--- config.mk ---
export PLATFORM = ihp-sg13g2
export DESIGN_NAME = fusion_accumulator
export DESIGN_NICKNAME = d
export VERILOG_FILES = /design/src/rtl/fusion_accumulator.sv
export SDC_FILE = /design/constraint.sdc
export NUM_CORES = 1
export LEC_CHECK = 0
export ABC_AREA = 1
export BUFFER_PORTS_ARGS = -buffer_cell sg13g2_buf_4
export CORE_MARGIN = 25
export CORE_UTILIZATION = 59
export CTS_BUF_LIST = sg13g2_buf_16
export DETAILED_ROUTE_END_ITERATION = 6
export PLACE_DENSITY_LB_ADDON = 0.25
export SLEW_MARGIN = 0
export SYNTH_ARGS = -nofsm -noshare
export SYNTH_HDL_FRONTEND = slang
export SYNTH_SLANG_ARGS = --single-unit
--- constraint.sdc ---
create_clock -name clk -period 3.15 [get_ports clk]
set_input_delay 0.1575 -clock clk [delete_from_list [all_inputs] [get_ports clk]]
set_output_delay 0.1575 -clock clk [all_outputs]
set_load 0.1 [all_outputs]
--- src/rtl/fusion_accumulator.sv ---
// Unpacks 64-bit packed products from the bit-fusion multiplier into 1/2/4 lanes and
// accumulates each lane over a dot product. Optional clamping via FUSION_ACC_SAT_EN.
module fusion_accumulator #(
  parameter int ACC_W = 32,
  parameter int LEN_W = 8
) (
  input  logic                 clk,
  input  logic                 rst_n,
  input  logic                 start,
  input  logic [1:0]           cfga,
  input  logic [1:0]           cfgb,
  input  logic                 sgn,
  input  logic [LEN_W-1:0]     len,
  input  logic                 in_valid,
  output logic                 in_ready,
  input  logic [63:0]          in_data,
  output logic                 out_valid,
  input  logic                 out_ready,
  output logic [4*ACC_W-1:0]   out_data,
  output logic [2:0]           out_lanes,
  output logic                 busy,
  output logic                 err
);

  typedef enum logic [1:0] {IDLE, ACCUM, DRAIN} state_t;

  localparam logic [LEN_W-1:0] LEN_ONE = LEN_W'(1);

  state_t           state;
  logic [LEN_W-1:0] count;
  logic             sgn_q;
  logic [ACC_W-1:0] acc     [4];
  logic [ACC_W-1:0] field   [4];
  logic [ACC_W-1:0] acc_nxt [4];

  function automatic logic [ACC_W-1:0] ext16(input logic [15:0] d, input logic s);
    return {{(ACC_W-16){s & d[15]}}, d};
  endfunction

  function automatic logic [ACC_W-1:0] ext12(input logic [11:0] d, input logic s);
    return {{(ACC_W-12){s & d[11]}}, d};
  endfunction

  function automatic logic [2:0] lane_count(input logic [3:0] cfg);
    case (cfg)
      4'b1010:          return 3'd1;
      4'b1001, 4'b0110: return 3'd2;
      default:          return 3'd4;
    endcase
  endfunction

  // The latched lane count doubles as the latched precision configuration.
  always_comb begin
    for (int k = 0; k < 4; k++) field[k] = '0;
    case (out_lanes)
      3'd1: field[0] = ext16(in_data[15:0], sgn_q);
      3'd2: begin
        field[0] = ext12(in_data[11:0], sgn_q);
        field[1] = ext12(in_data[43:32], sgn_q);
      end
      3'd4: begin
        field[0] = ext16(in_data[15:0], sgn_q);
        field[1] = ext16(in_data[31:16], sgn_q);
        field[2] = ext16(in_data[47:32], sgn_q);
        field[3] = ext16(in_data[63:48], sgn_q);
      end
      default: ;
    endcase
  end

`ifdef FUSION_ACC_SAT_EN
  localparam logic [ACC_W-1:0] SMAX = {1'b0, {(ACC_W-1){1'b1}}};
  localparam logic [ACC_W-1:0] SMIN = {1'b1, {(ACC_W-1){1'b0}}};

  logic [ACC_W:0] sum     [4];
  logic [3:0]     sat_q;
  logic [3:0]     sat_nxt;

  // Once a lane clamps it stays clamped until the next start clears it.
  always_comb begin
    sat_nxt = sat_q;
    for (int k = 0; k < 4; k++) begin
      sum[k]     = {1'b0, acc[k]} + {1'b0, field[k]};
      acc_nxt[k] = sum[k][ACC_W-1:0];
      if (sat_q[k]) begin
        acc_nxt[k] = acc[k];
      end else if (sgn_q) begin
        if ((acc[k][ACC_W-1] == field[k][ACC_W-1]) && (sum[k][ACC_W-1] != acc[k][ACC_W-1])) begin
          acc_nxt[k] = acc[k][ACC_W-1] ? SMIN : SMAX;
          sat_nxt[k] = 1'b1;
        end
      end else if (sum[k][ACC_W]) begin
        acc_nxt[k] = '1;
        sat_nxt[k] = 1'b1;
      end
    end
  end
`else
  always_comb begin
    for (int k = 0; k < 4; k++) acc_nxt[k] = acc[k] + field[k];
  end
`endif

  always_comb begin
    out_data = '0;
    for (int k = 0; k < 4; k++) out_data[k*ACC_W +: ACC_W] = acc[k];
  end

  always_ff @(posedge clk or negedge rst_n) begin
    if (!rst_n) begin
      state     <= IDLE;
      count     <= '0;
      sgn_q     <= 1'b0;
      in_ready  <= 1'b0;
      out_valid <= 1'b0;
      out_lanes <= '0;
      busy      <= 1'b0;
      err       <= 1'b0;
      for (int k = 0; k < 4; k++) acc[k] <= '0;
`ifdef FUSION_ACC_SAT_EN
      sat_q     <= '0;
`endif
    end else begin
      err <= 1'b0;
      case (state)
        IDLE: begin
          if (start) begin
            if (cfga == 2'b11 || cfgb == 2'b11) begin
              err <= 1'b1;
            end else begin
              sgn_q     <= sgn;
              out_lanes <= lane_count({cfga, cfgb});
              busy      <= 1'b1;
              count     <= len;
              for (int k = 0; k < 4; k++) acc[k] <= '0;
`ifdef FUSION_ACC_SAT_EN
              sat_q     <= '0;
`endif
              if (len == '0) begin
                state     <= DRAIN;
                out_valid <= 1'b1;
              end else begin
                state    <= ACCUM;
                in_ready <= 1'b1;
              end
            end
          end
        end
        ACCUM: begin
          if (in_valid) begin
            for (int k = 0; k < 4; k++) acc[k] <= acc_nxt[k];
`ifdef FUSION_ACC_SAT_EN
            sat_q <= sat_nxt;
`endif
            count <= count - LEN_ONE;
            if (count == LEN_ONE) begin
              state     <= DRAIN;
              in_ready  <= 1'b0;
              out_valid <= 1'b1;
            end
          end
        end
        DRAIN: begin
          if (out_ready) begin
            state     <= IDLE;
            out_valid <= 1'b0;
            busy      <= 1'b0;
          end
        end
        default: state <= IDLE;
      endcase
    end
  end

endmodule

==> impl_results.md, run 1 <==
- Die W: 237 µm
- Outcome: complete, but fails checks
- Layout Nets: around 2100
- Sequential fraction of the synthesis area: 34.6%
- Overall routed net length: about 52 mm
- CP max FO: 8
- Count leader, synth: o21ai_1
- Remaining antenna violation count: 0
- Row count: 49
- Worst hold path type: in2reg
- Slew @ Worst Pin: approximately 0.6 ns
- Via count: 12747
- Synthesized area: approximately 0.021 mm²
- Top cells by area, synth: dfrbpq_1 (35%), o21ai_1 (12%), a21oi_1 (7.7%)
- Max-fanout violation count: 1
- Pin count of the biggest net entering global routing: 17
- RePlAce Congestion: 0.543
- Critical path's largest stage delay: around 0.21 ns
- Worst path arrival time: ~3.0 ns
- Drt first pass iters: 5
- # setup viols final: 0
- TritonCTS clock tree: built
- Hpwl dp: between 40 and 50 mm
- Power Density: roughly 510 mW/mm²
- Synthesized instance count: 1721
- #FFs+latches synth: around 150
- Port bufs: roughly 220
- Max-slew violations: 0
- Worst skew pair latency: about 0.29 ns
- I/O Pins: approximately 220
- Vias per cell: between 6 and 7
- Initial antenna violation count: 0
- DRC: 0
- Die area: between 0.05 and 0.06 mm²
- Syn_nets: about 1800
- Prevailing post-synth register cell: dfrbpq_1
- Max Clock Skew: between 0.006 and 0.007 ns
- Vias in the first global route: roughly 12000
- Clock-pin slew on the worst setup and hold paths: approximately 0.020 ns
- N_taps: 0
- Final TNS setup: 0 ns
- CP Launch Type: register
- Total Power: approximately 14 mW
- Synth warn: 1
- Post-route minimum period: around 2.9 ns
- Core area: between 0.03 and 0.04 mm²
- WL/cell: around 25 µm
- Starting Density: between 50% and 60%
- Mapped Avg Cell Area: roughly 12 µm²
- Max-cap violations: 0
- Worst setup EP type: register
- Utilization after layout: roughly 77%
- CTS Buf Count: between 40 and 50
- 1st-iter DRT viols: a little over 1000
- First-pass GRT wire length: a little under 80 mm
- CP dominant cell by count: nand2_2
- Share of cells above drive strength 1: between 15 and 20%
- Max stage delay cell, worst path: dfrbpq_2
- Leading area contributor after synthesis: dfrbpq_1
- Fmax: about 350 MHz
- Synth-to-Final Area Change: 28.4%
- Gr ovfl total: 0
- Slew HR: about 75%
- Final Hold Viols: 0
- Maximum vdd drop: approximately 11000 µV
- # diodes: 0
- # fillers: roughly 1500
- Cell variety after synth: 32
- Tcrit/Tclk final: 91.0%
- Cts hold-fix bufs: 0
- Clk buf depth: 3
- Synth cell count leaders: o21ai_1 (264), inv_1 (262), a21oi_1 (176)
- Reg2Reg Setup Slack: 0.28 ns
- Crit Path Category: reg2reg
- Leak Pwr: between 700 and 800 nW
- RSZ-0062 raised after global routing: false
- CP Data Required Time: roughly 3.3 ns
- Violated checks: fanout limit
- Die H: 237 µm
- CTS sink cnt: 146
- H-tree Lvls: 5
- All-Layer GR Usage: 12.0%
- Area fraction of the dominant cell type after synthesis: between 30% and 40%
- Root buffer cell: buf_16
==> per-stage QoR <==
| stage | hold WS [ns] | area (µm²) | setup slack, ns | instances |
|---|---|---|---|---|
| floorplan | 0.253 | 20700 | 0.352 | 1721 |
| global placement | 0.285 | 24100 | 0.327 | 1980 |
| detailed placement | 0.287 | 24100 | 0.187 | 1980 |
| CTS | 0.0120 | 26400 | 0.146 | 2043 |
| global route | 0.0222 | 26500 | 0.00894 | 2062 |
| finish | 0.0413 | 26500 | 0.283 | 2062 |
==> worst paths after layout <==
path,start,endpoint,cells after the start
max reg2reg,out_lanes[2]$_DFFE_PN0P_,out_data[63]$_DFFE_PN0P_,33
min in group asynchronous,rst_n,out_data[24]$_DFFE_PN0P_,1
max in group asynchronous,rst_n,count[2]$_DFFE_PN0P_,5
min,start,err$_DFF_PN0_,2
max,out_lanes[2]$_DFFE_PN0P_,out_data[63]$_DFFE_PN0P_,33
min reg2reg,out_valid$_DFFE_PN0P_,out_valid$_DFFE_PN0P_,2
==> metal layers <==
| metal | up-vias | wire length, µm | global-route usage, % |
|---|---|---|---|
| Metal1 | 6420 | - | - |
| Metal2 | 5764 | 26400 | 30.9 |
| Metal3 | 560 | 21900 | 18.2 |
| Metal4 | 3 | 3210 | 0.266 |
| Metal5 | - | 13 | 0 |
==> timing repair <==
action / in CTS / in global routing
setup buffers: 0 / 19
setup endpoints to repair: 0 / 17
gates resized for setup: 0 / 13
==> layout by cell type (no fill, tap or decap), types with 11 or more instances in the layout <==
cell / instances
inv_1: 276
o21ai_1: 264
buf_4: 216
a21oi_1: 175
nand2_1: 170
nor2_1: 158
dfrbpq_1: 143
nand3_1: 122
buf_1: 108
nand2_2: 99
xnor2_1: 69
buf_16: 49
nor3_1: 38
nand2b_1: 35
nor2b_1: 24
and2_1: 20
nand3b_1: 16
a22oi_1: 12
a21o_1: 11
==> state kept, by name, indices dropped and copies added, names as in the netlist <==
signal / flops
out_data: 128
count: 8
out_lanes: 3
state: 2
busy: 1
err: 1
in_ready: 1
out_valid: 1
sgn_q: 1
==> critical path, delay by kind of cell (launching register included) <==
| family | cells | cell delay [ns] |
|---|---|---|
| simple gates | 27 | 1.87 |
| flops | 1 | 0.21 |
| compound gates | 1 | 0.10 |
| buf+inv | 5 | 0.55 |
==> cell type report <==
cell class              instances  area, µm²  area share, %
clock buffers                  49       2220           8.37
clock inverters                14       76.2          0.287
inverters                     264       1440           5.44
multi-input cells            1254      11600           43.7
flip-flops and latches        146       7160           27.0
repair buffers                335       4030           15.2
==> power by group <==
part	internal, mW	switching [mW]
logic	1.77	4.69
clock network	2.26	0.825
registers	3.59	0.505
total	7.62	6.01
==> cell families (layout without fill, tap and decap cells) <==
group | after synthesis | in the layout | synth area share (%)
flip-flops | 146 | 146 | 34.6
buffers and inverters | 321 | 662 | 9.33
multiplexers | 1 | 1 | 0.0878
XOR/XNOR | 69 | 69 | 4.85
AND/OR/NAND/NOR | 715 | 715 | 30.1
AO/OA/AOI/OAI | 469 | 469 | 21.0
Power figures use the tool's default switching activity.
==> inputs of run 2 (changes only) <==
--- a/config.mk
+++ b/config.mk
@@ -11,4 +11,5 @@
 export CORE_UTILIZATION = 59
 export CTS_BUF_LIST = sg13g2_buf_16
+export CTS_CLUSTER_SIZE = 6
 export DETAILED_ROUTE_END_ITERATION = 6
 export PLACE_DENSITY_LB_ADDON = 0.25
==> constraint.sdc (replaced) <==
create_clock -name clk -period 3.15 [get_ports clk]
set_input_delay 0.315 -clock clk [delete_from_list [all_inputs] [get_ports clk]]
set_output_delay 0.315 -clock clk [all_outputs]
set_load 0.1 [all_outputs]
==> impl_results.md, run 2 (synthesis gave the netlist of run 1 again) <==
- Die W: 237 µm (unchanged)
- CP dominant cell by count: nand2_2 (unchanged)
- TritonCTS clock tree: built (unchanged)
- Reg2Reg Setup Slack: 0.20 ns (was 0.28 ns)
- CP Data Required Time: 3.31 ns (was 3.32 ns)
- H-tree Lvls: 5 (unchanged)
- Max-slew violations: 0 (unchanged)
- Leak Pwr: 724 nW (was 721 nW)
- Pre-CTS setup slack: 0.235 ns (was 0.187 ns)
- CP Launch Type: register (unchanged)
- Slew @ Worst Pin: 0.607 ns (was 0.616 ns)
- Worst hold path type: in2reg (unchanged)
- Clock-pin slew on the worst setup and hold paths: 0.02 ns (about the same)
- Utilization after layout: 76.7% (about the same)
- Most frequent cells in the layout: inv_1 (276), o21ai_1 (264), buf_4 (217), a21oi_1 (175), nand2_1 (170) (was inv_1 (276), o21ai_1 (264), buf_4 (216), a21oi_1 (175), nand2_1 (170))
- Layout Nets: 2132 (unchanged)
- Setup ws final: 0.202 ns (was 0.283 ns)
- 1st-iter DRT viols: 1020 (was 1007)
- Max Clock Skew: 0.00520 ns (was 0.00663 ns)
- Violated checks: fanout limit (unchanged)
- Fmax: 339 MHz (was 349 MHz)
- Share of cells above drive strength 1: 19.1% (was 19.3%)
- First-pass GRT wire length: 79.3 mm (was 79.5 mm)
- Overall routed net length: 51.5 mm (about the same)
- Core area: 0.0346 mm² (unchanged)
- Max-cap violations: 0 (unchanged)
- CTS sink cnt: 146 (unchanged)
- RePlAce Congestion: 0.546 (was 0.543)
- Critical path's largest stage delay: 0.23 ns (was 0.21 ns)
- Final Hold Viols: 0 (unchanged)
- Maximum vdd drop: 10800 µV (was 11500 µV)
- # fillers: 1521 (was 1546)
- Max stage delay cell, worst path: dfrbpq_1 (was dfrbpq_2)
- Pin count of the biggest net entering global routing: 17 (unchanged)
- Hpwl dp: 40.6 mm (was 40.2 mm)
- Synth-to-Final Area Change: 28.4% (about the same)
- WL/cell: 25.0 µm (about the same)
- Drt first pass iters: 5 (unchanged)
- CP max FO: 7 (was 8)
- # setup viols final: 0 (unchanged)
- Outcome: complete, but fails checks (unchanged)
- Via count: 12699 (was 12747)
- Die H: 237 µm (unchanged)
- # diodes: 0 (unchanged)
- Clk buf depth: 3 (unchanged)
- Worst setup EP type: register (unchanged)
- Die area: 0.0563 mm² (unchanged)
- Vias in the first global route: 12139 (was 12076)
- Tcrit/Tclk final: 93.6% (was 91.0%)
- All-Layer GR Usage: 11.9% (was 12.0%)
- Port bufs: 216 (unchanged)
- I/O Pins: 217 (unchanged)
- Max-fanout violation count: 1 (unchanged)
- Gr ovfl total: 0 (unchanged)
- DRC: 0 (unchanged)
- Root buffer cell: buf_16 (unchanged)
- Cts hold-fix bufs: 0 (unchanged)
- Max reg flops: 128 (unchanged)
- Vias per cell: 6.16 (was 6.18)
- Starting Density: 59.8% (unchanged)
- Worst skew pair latency: 0.29 ns (about the same)
- Initial antenna violation count: 0 (unchanged)
- Most common cell after layout, fill and taps aside: inv_1 (unchanged)
- Remaining antenna violation count: 0 (unchanged)
- Row count: 49 (unchanged)
- Slew HR: 75.8% (was 75.4%)
- Crit Path Category: reg2reg (unchanged)
- Post-route minimum period: 2.95 ns (was 2.87 ns)
- N_taps: 0 (unchanged)
- Worst path arrival time: 3.11 ns (was 3.04 ns)
- Power Density: 514 mW/mm² (about the same)
- CTS Buf Count: 49 (unchanged)
-- run 2: report_power, final --
part	total, mW	switching, mW	internal [mW]
logic	6.48	4.70	1.78
registers	4.08	0.496	3.58
clock network	3.08	0.819	2.26
total	13.6	6.01	7.63
-- run 2: timing repair --
item / CTS / global route
gates resized for setup: 0 / 10
endpoints found under the setup margin: 0 / 19
setup buffers: 0 / 17
-- run 2: path summary, 6_finish.rpt --
kind	startpoint	endpoint	cells past startpoint
min in group asynchronous	rst_n	out_data[14]$_DFFE_PN0P_	1
max	out_lanes[1]$_DFFE_PN0P_	out_data[95]$_DFFE_PN0P_	35
max reg2reg	out_lanes[1]$_DFFE_PN0P_	out_data[95]$_DFFE_PN0P_	35
min reg2reg	out_valid$_DFFE_PN0P_	out_valid$_DFFE_PN0P_	2
min	start	err$_DFF_PN0_	2
max in group asynchronous	rst_n	out_data[36]$_DFFE_PN0P_	4
-- run 2: stage by stage --
stage | instance area, µm² | total power, mW | TNS (ns) | instances | hold slack (ns)
finish | 26500 | 13.6 | 0 | 2062 | 0.193
global route | 26500 | 14.3 | -0.0246 | 2062 | 0.171
CTS | 26400 | 13.6 | 0 | 2045 | 0.169
detailed placement | 24100 | 10.4 | 0 | 1982 | 0.293
global placement | 24100 | 10.3 | 0 | 1982 | 0.287
floorplan | 20700 | 8.67 | 0 | 1721 | 0.281
-- run 2: worst max-delay path, delay by kind of cell (launching register included) --
| kind | cells | cell delay [ns] |
|---|---|---|
| AND/OR/NAND/NOR | 31 | 2.17 |
| buffers and inverters | 1 | 0.13 |
| flip-flops | 1 | 0.23 |
| AO/OA/AOI/OAI | 3 | 0.30 |
-- run 2: final cells by class --
class,count,area [µm²],area share [%]
multi-input combinational,1254,11600,43.7
sequential,146,7160,27.0
timing repair buffer,335,4040,15.2
clock buffer,49,2220,8.38
inverter,264,1440,5.44
clock inverter,14,76.2,0.287
-- run 2: metal layers --
layer   routed length [µm]  GRT usage (%)
Metal5                  90              0
Metal4                3060          0.964
Metal3               21700           17.8
Metal2               26700           30.3
==> inputs of run 3 (changes only) <==
CORE_UTILIZATION = 63   (was 59)
clock period = 3.6 ns   (was 3.15 ns; I/O delays follow)
==> impl_results.md, run 3 (synthesis gave the netlist of run 1 again) <==
- Fmax: 314 MHz (was 339 MHz)
- H-tree Lvls: 5 (unchanged)
- CP max FO: 8 (was 7)
- Fin Hold WS: 0.256 ns (was 0.193 ns)
- Max-cap violations: 0 (unchanged)
- Crit Path Category: reg2reg (unchanged)
- Max-slew violations: 0 (unchanged)
- Clock group share of total power: 22.7% (was 22.6%)
- Die W: 231 µm (was 237 µm)
- CP dominant cell by count: nand2_1 (was nand2_2)
- Vias in the first global route: 12375 (was 12139)
- Root buffer cell: buf_16 (unchanged)
- Synth-to-Final Area Change: 27.4% (was 28.4%)
- Port bufs: 216 (unchanged)
- Leak Pwr: 594 nW (was 724 nW)
- Slew @ Worst Pin: 0.483 ns (was 0.607 ns)
- 1st-iter DRT viols: 1170 (was 1020)
- CP Data Required Time: 3.78 ns (was 3.31 ns)
- CTS sink cnt: 146 (unchanged)
- RePlAce Congestion: 0.528 (was 0.546)
- Setup Fix Bufs, Post-CTS: 0 (unchanged)
- Pin count of the biggest net entering global routing: 17 (unchanged)
- I/O Pins: 217 (unchanged)
- Die H: 231 µm (was 237 µm)
- All-Layer GR Usage: 12.8% (was 11.9%)
- Total Power: 11.9 mW (was 13.6 mW)
- Overall routed net length: 52.5 mm (was 51.5 mm)
- WP buf/inv: 6 (was 1)
- Via count: 12892 (was 12699)
- Clock-pin slew on the worst setup and hold paths: 0.02 ns (about the same)
- Most common cell after layout, fill and taps aside: inv_1 (unchanged)
- Worst skew pair latency: 0.30 ns (was 0.29 ns)
- Layout Nets: 2110 (was 2132)
- N_taps: 0 (unchanged)
- TritonCTS clock tree: built (unchanged)
- P_sw: 5.26 mW (was 6.01 mW)
- Final TNS setup: 0 ns (unchanged)
- CP Launch Type: register (unchanged)
- CTS Buf Count: 49 (unchanged)
- Max-fanout violation count: 1 (unchanged)
- First-pass GRT wire length: 81.7 mm (was 79.3 mm)
- Row count: 47 (was 49)
- Remaining antenna violation count: 0 (unchanged)
- Seq pwr share: 30.0% (was 29.9%)
- Utilization after layout: 82.1% (was 76.7%)
- Drt first pass iters: 5 (unchanged)
- Initial antenna violation count: 0 (unchanged)
- CTS resizes: 0 (unchanged)
- Post-route minimum period: 3.18 ns (was 2.95 ns)
- Starting Density: 64.5% (was 59.8%)
- Worst hold path type: in2reg (unchanged)
- CP top delay family: simple AND/OR/NAND/NOR gates (unchanged)
- Slew HR: 80.7% (was 75.8%)
- Final Hold Viols: 0 (unchanged)
- Max Clock Skew: 0.0242 ns (was 0.00520 ns)
- Violated checks: fanout limit (unchanged)
- Die area: 0.0534 mm² (was 0.0563 mm²)
- WL/cell: 25.7 µm (was 25.0 µm)
- Switching part of the total: 44.3% (was 44.1%)
- Worst setup EP type: register (unchanged)
- Outcome: complete, but fails checks (unchanged)
- Tcrit/Tclk final: 88.5% (was 93.6%)
- Max stage delay cell, worst path: dfrbpq_1 (unchanged)
- Cts hold-fix bufs: 0 (unchanged)
- Share of cells above drive strength 1: 18.6% (was 19.1%)
- P_int: 6.63 mW (was 7.63 mW)
- Gr ovfl total: 0 (unchanged)
- Power Density: 451 mW/mm² (was 514 mW/mm²)
- Vias per cell: 6.32 (was 6.16)
- Core area: 0.0321 mm² (was 0.0346 mm²)
- # diodes: 0 (unchanged)
- DRC: 0 (unchanged)
- Clk buf depth: 3 (unchanged)
- Critical path's largest stage delay: 0.23 ns (about the same)
- Most frequent cells in the layout: inv_1 (276), o21ai_1 (264), buf_4 (216), a21oi_1 (176), nand2_1 (171) (was inv_1 (276), o21ai_1 (264), buf_4 (217), a21oi_1 (175), nand2_1 (170))
- Combinational power share: 47.3% (was 47.5%)
- RSZ-0062 raised after global routing: false
- Maximum vdd drop: 10800 µV (about the same)
- Max reg flops: 128 (unchanged)
- Worst path arrival time: 3.37 ns (was 3.11 ns)
- # setup viols final: 0 (unchanged)
- Hpwl dp: 40.6 mm (about the same)
## run 3: stage by stage
step / setup slack [ns] / std cells / cell area (µm²)
global placement: 0.628 / 1977 / 24000
floorplan: 0.802 / 1721 / 20700
detailed placement: 0.501 / 1977 / 24000
CTS: 0.431 / 2040 / 26300
global route: 0.154 / 2040 / 26300
finish: 0.415 / 2040 / 26300
## run 3: power by group through the flow
stage | logic, mW | clock network [mW] | registers, mW
2_1_floorplan | 2.14 | 0 | 5.45
3_3_place_gp | 5.42 | 0 | 3.55
3_5_place_dp | 5.54 | 0 | 3.57
4_1_cts | 5.61 | 2.70 | 3.56
5_1_grt | 6.01 | 2.79 | 3.62
6_report | 5.62 | 2.70 | 3.56
## run 3: worst paths after layout
kind / slack [ns] / end / depth (start not counted) / from
min reg2reg: 0.30 / out_data[0]$_DFFE_PN0P_ / 2 / out_data[0]$_DFFE_PN0P_
max reg2reg: 0.42 / out_data[62]$_DFFE_PN0P_ / 30 / out_lanes[2]$_DFFE_PN0P_
min in group asynchronous: 0.27 / out_data[23]$_DFFE_PN0P_ / 1 / rst_n
max in group asynchronous: 2.38 / busy$_DFFE_PN0P_ / 5 / rst_n
max: 0.42 / out_data[62]$_DFFE_PN0P_ / 30 / out_lanes[2]$_DFFE_PN0P_
min: 0.26 / err$_DFF_PN0_ / 2 / start
## run 3: layout make-up
class                           instances  area, µm²
Fill cell                            1266       5740
Clock inverter                         14       76.2
Clock buffer                           49       2220
Timing Repair Buffer                  313       3840
Sequential cell                       146       7150
Multi-Input combinational cell       1254      11600
Inverter                              264       1440
## run 3: worst reg2reg max path: cells and delay by family (launching register included)
kind | cells | stage delay (ns)
buf+inv | 6 | 0.90
simple gates | 22 | 1.73
compound gates | 2 | 0.20
flops | 1 | 0.23
## run 3: per-layer routing
layer	routed length, µm	GRT usage [%]	vias to the layer above
Metal5	24	0	-
Metal4	4470	1.37	6
Metal3	21800	18.7	659
Metal2	26200	32.6	5856
Metal1	-	-	6371
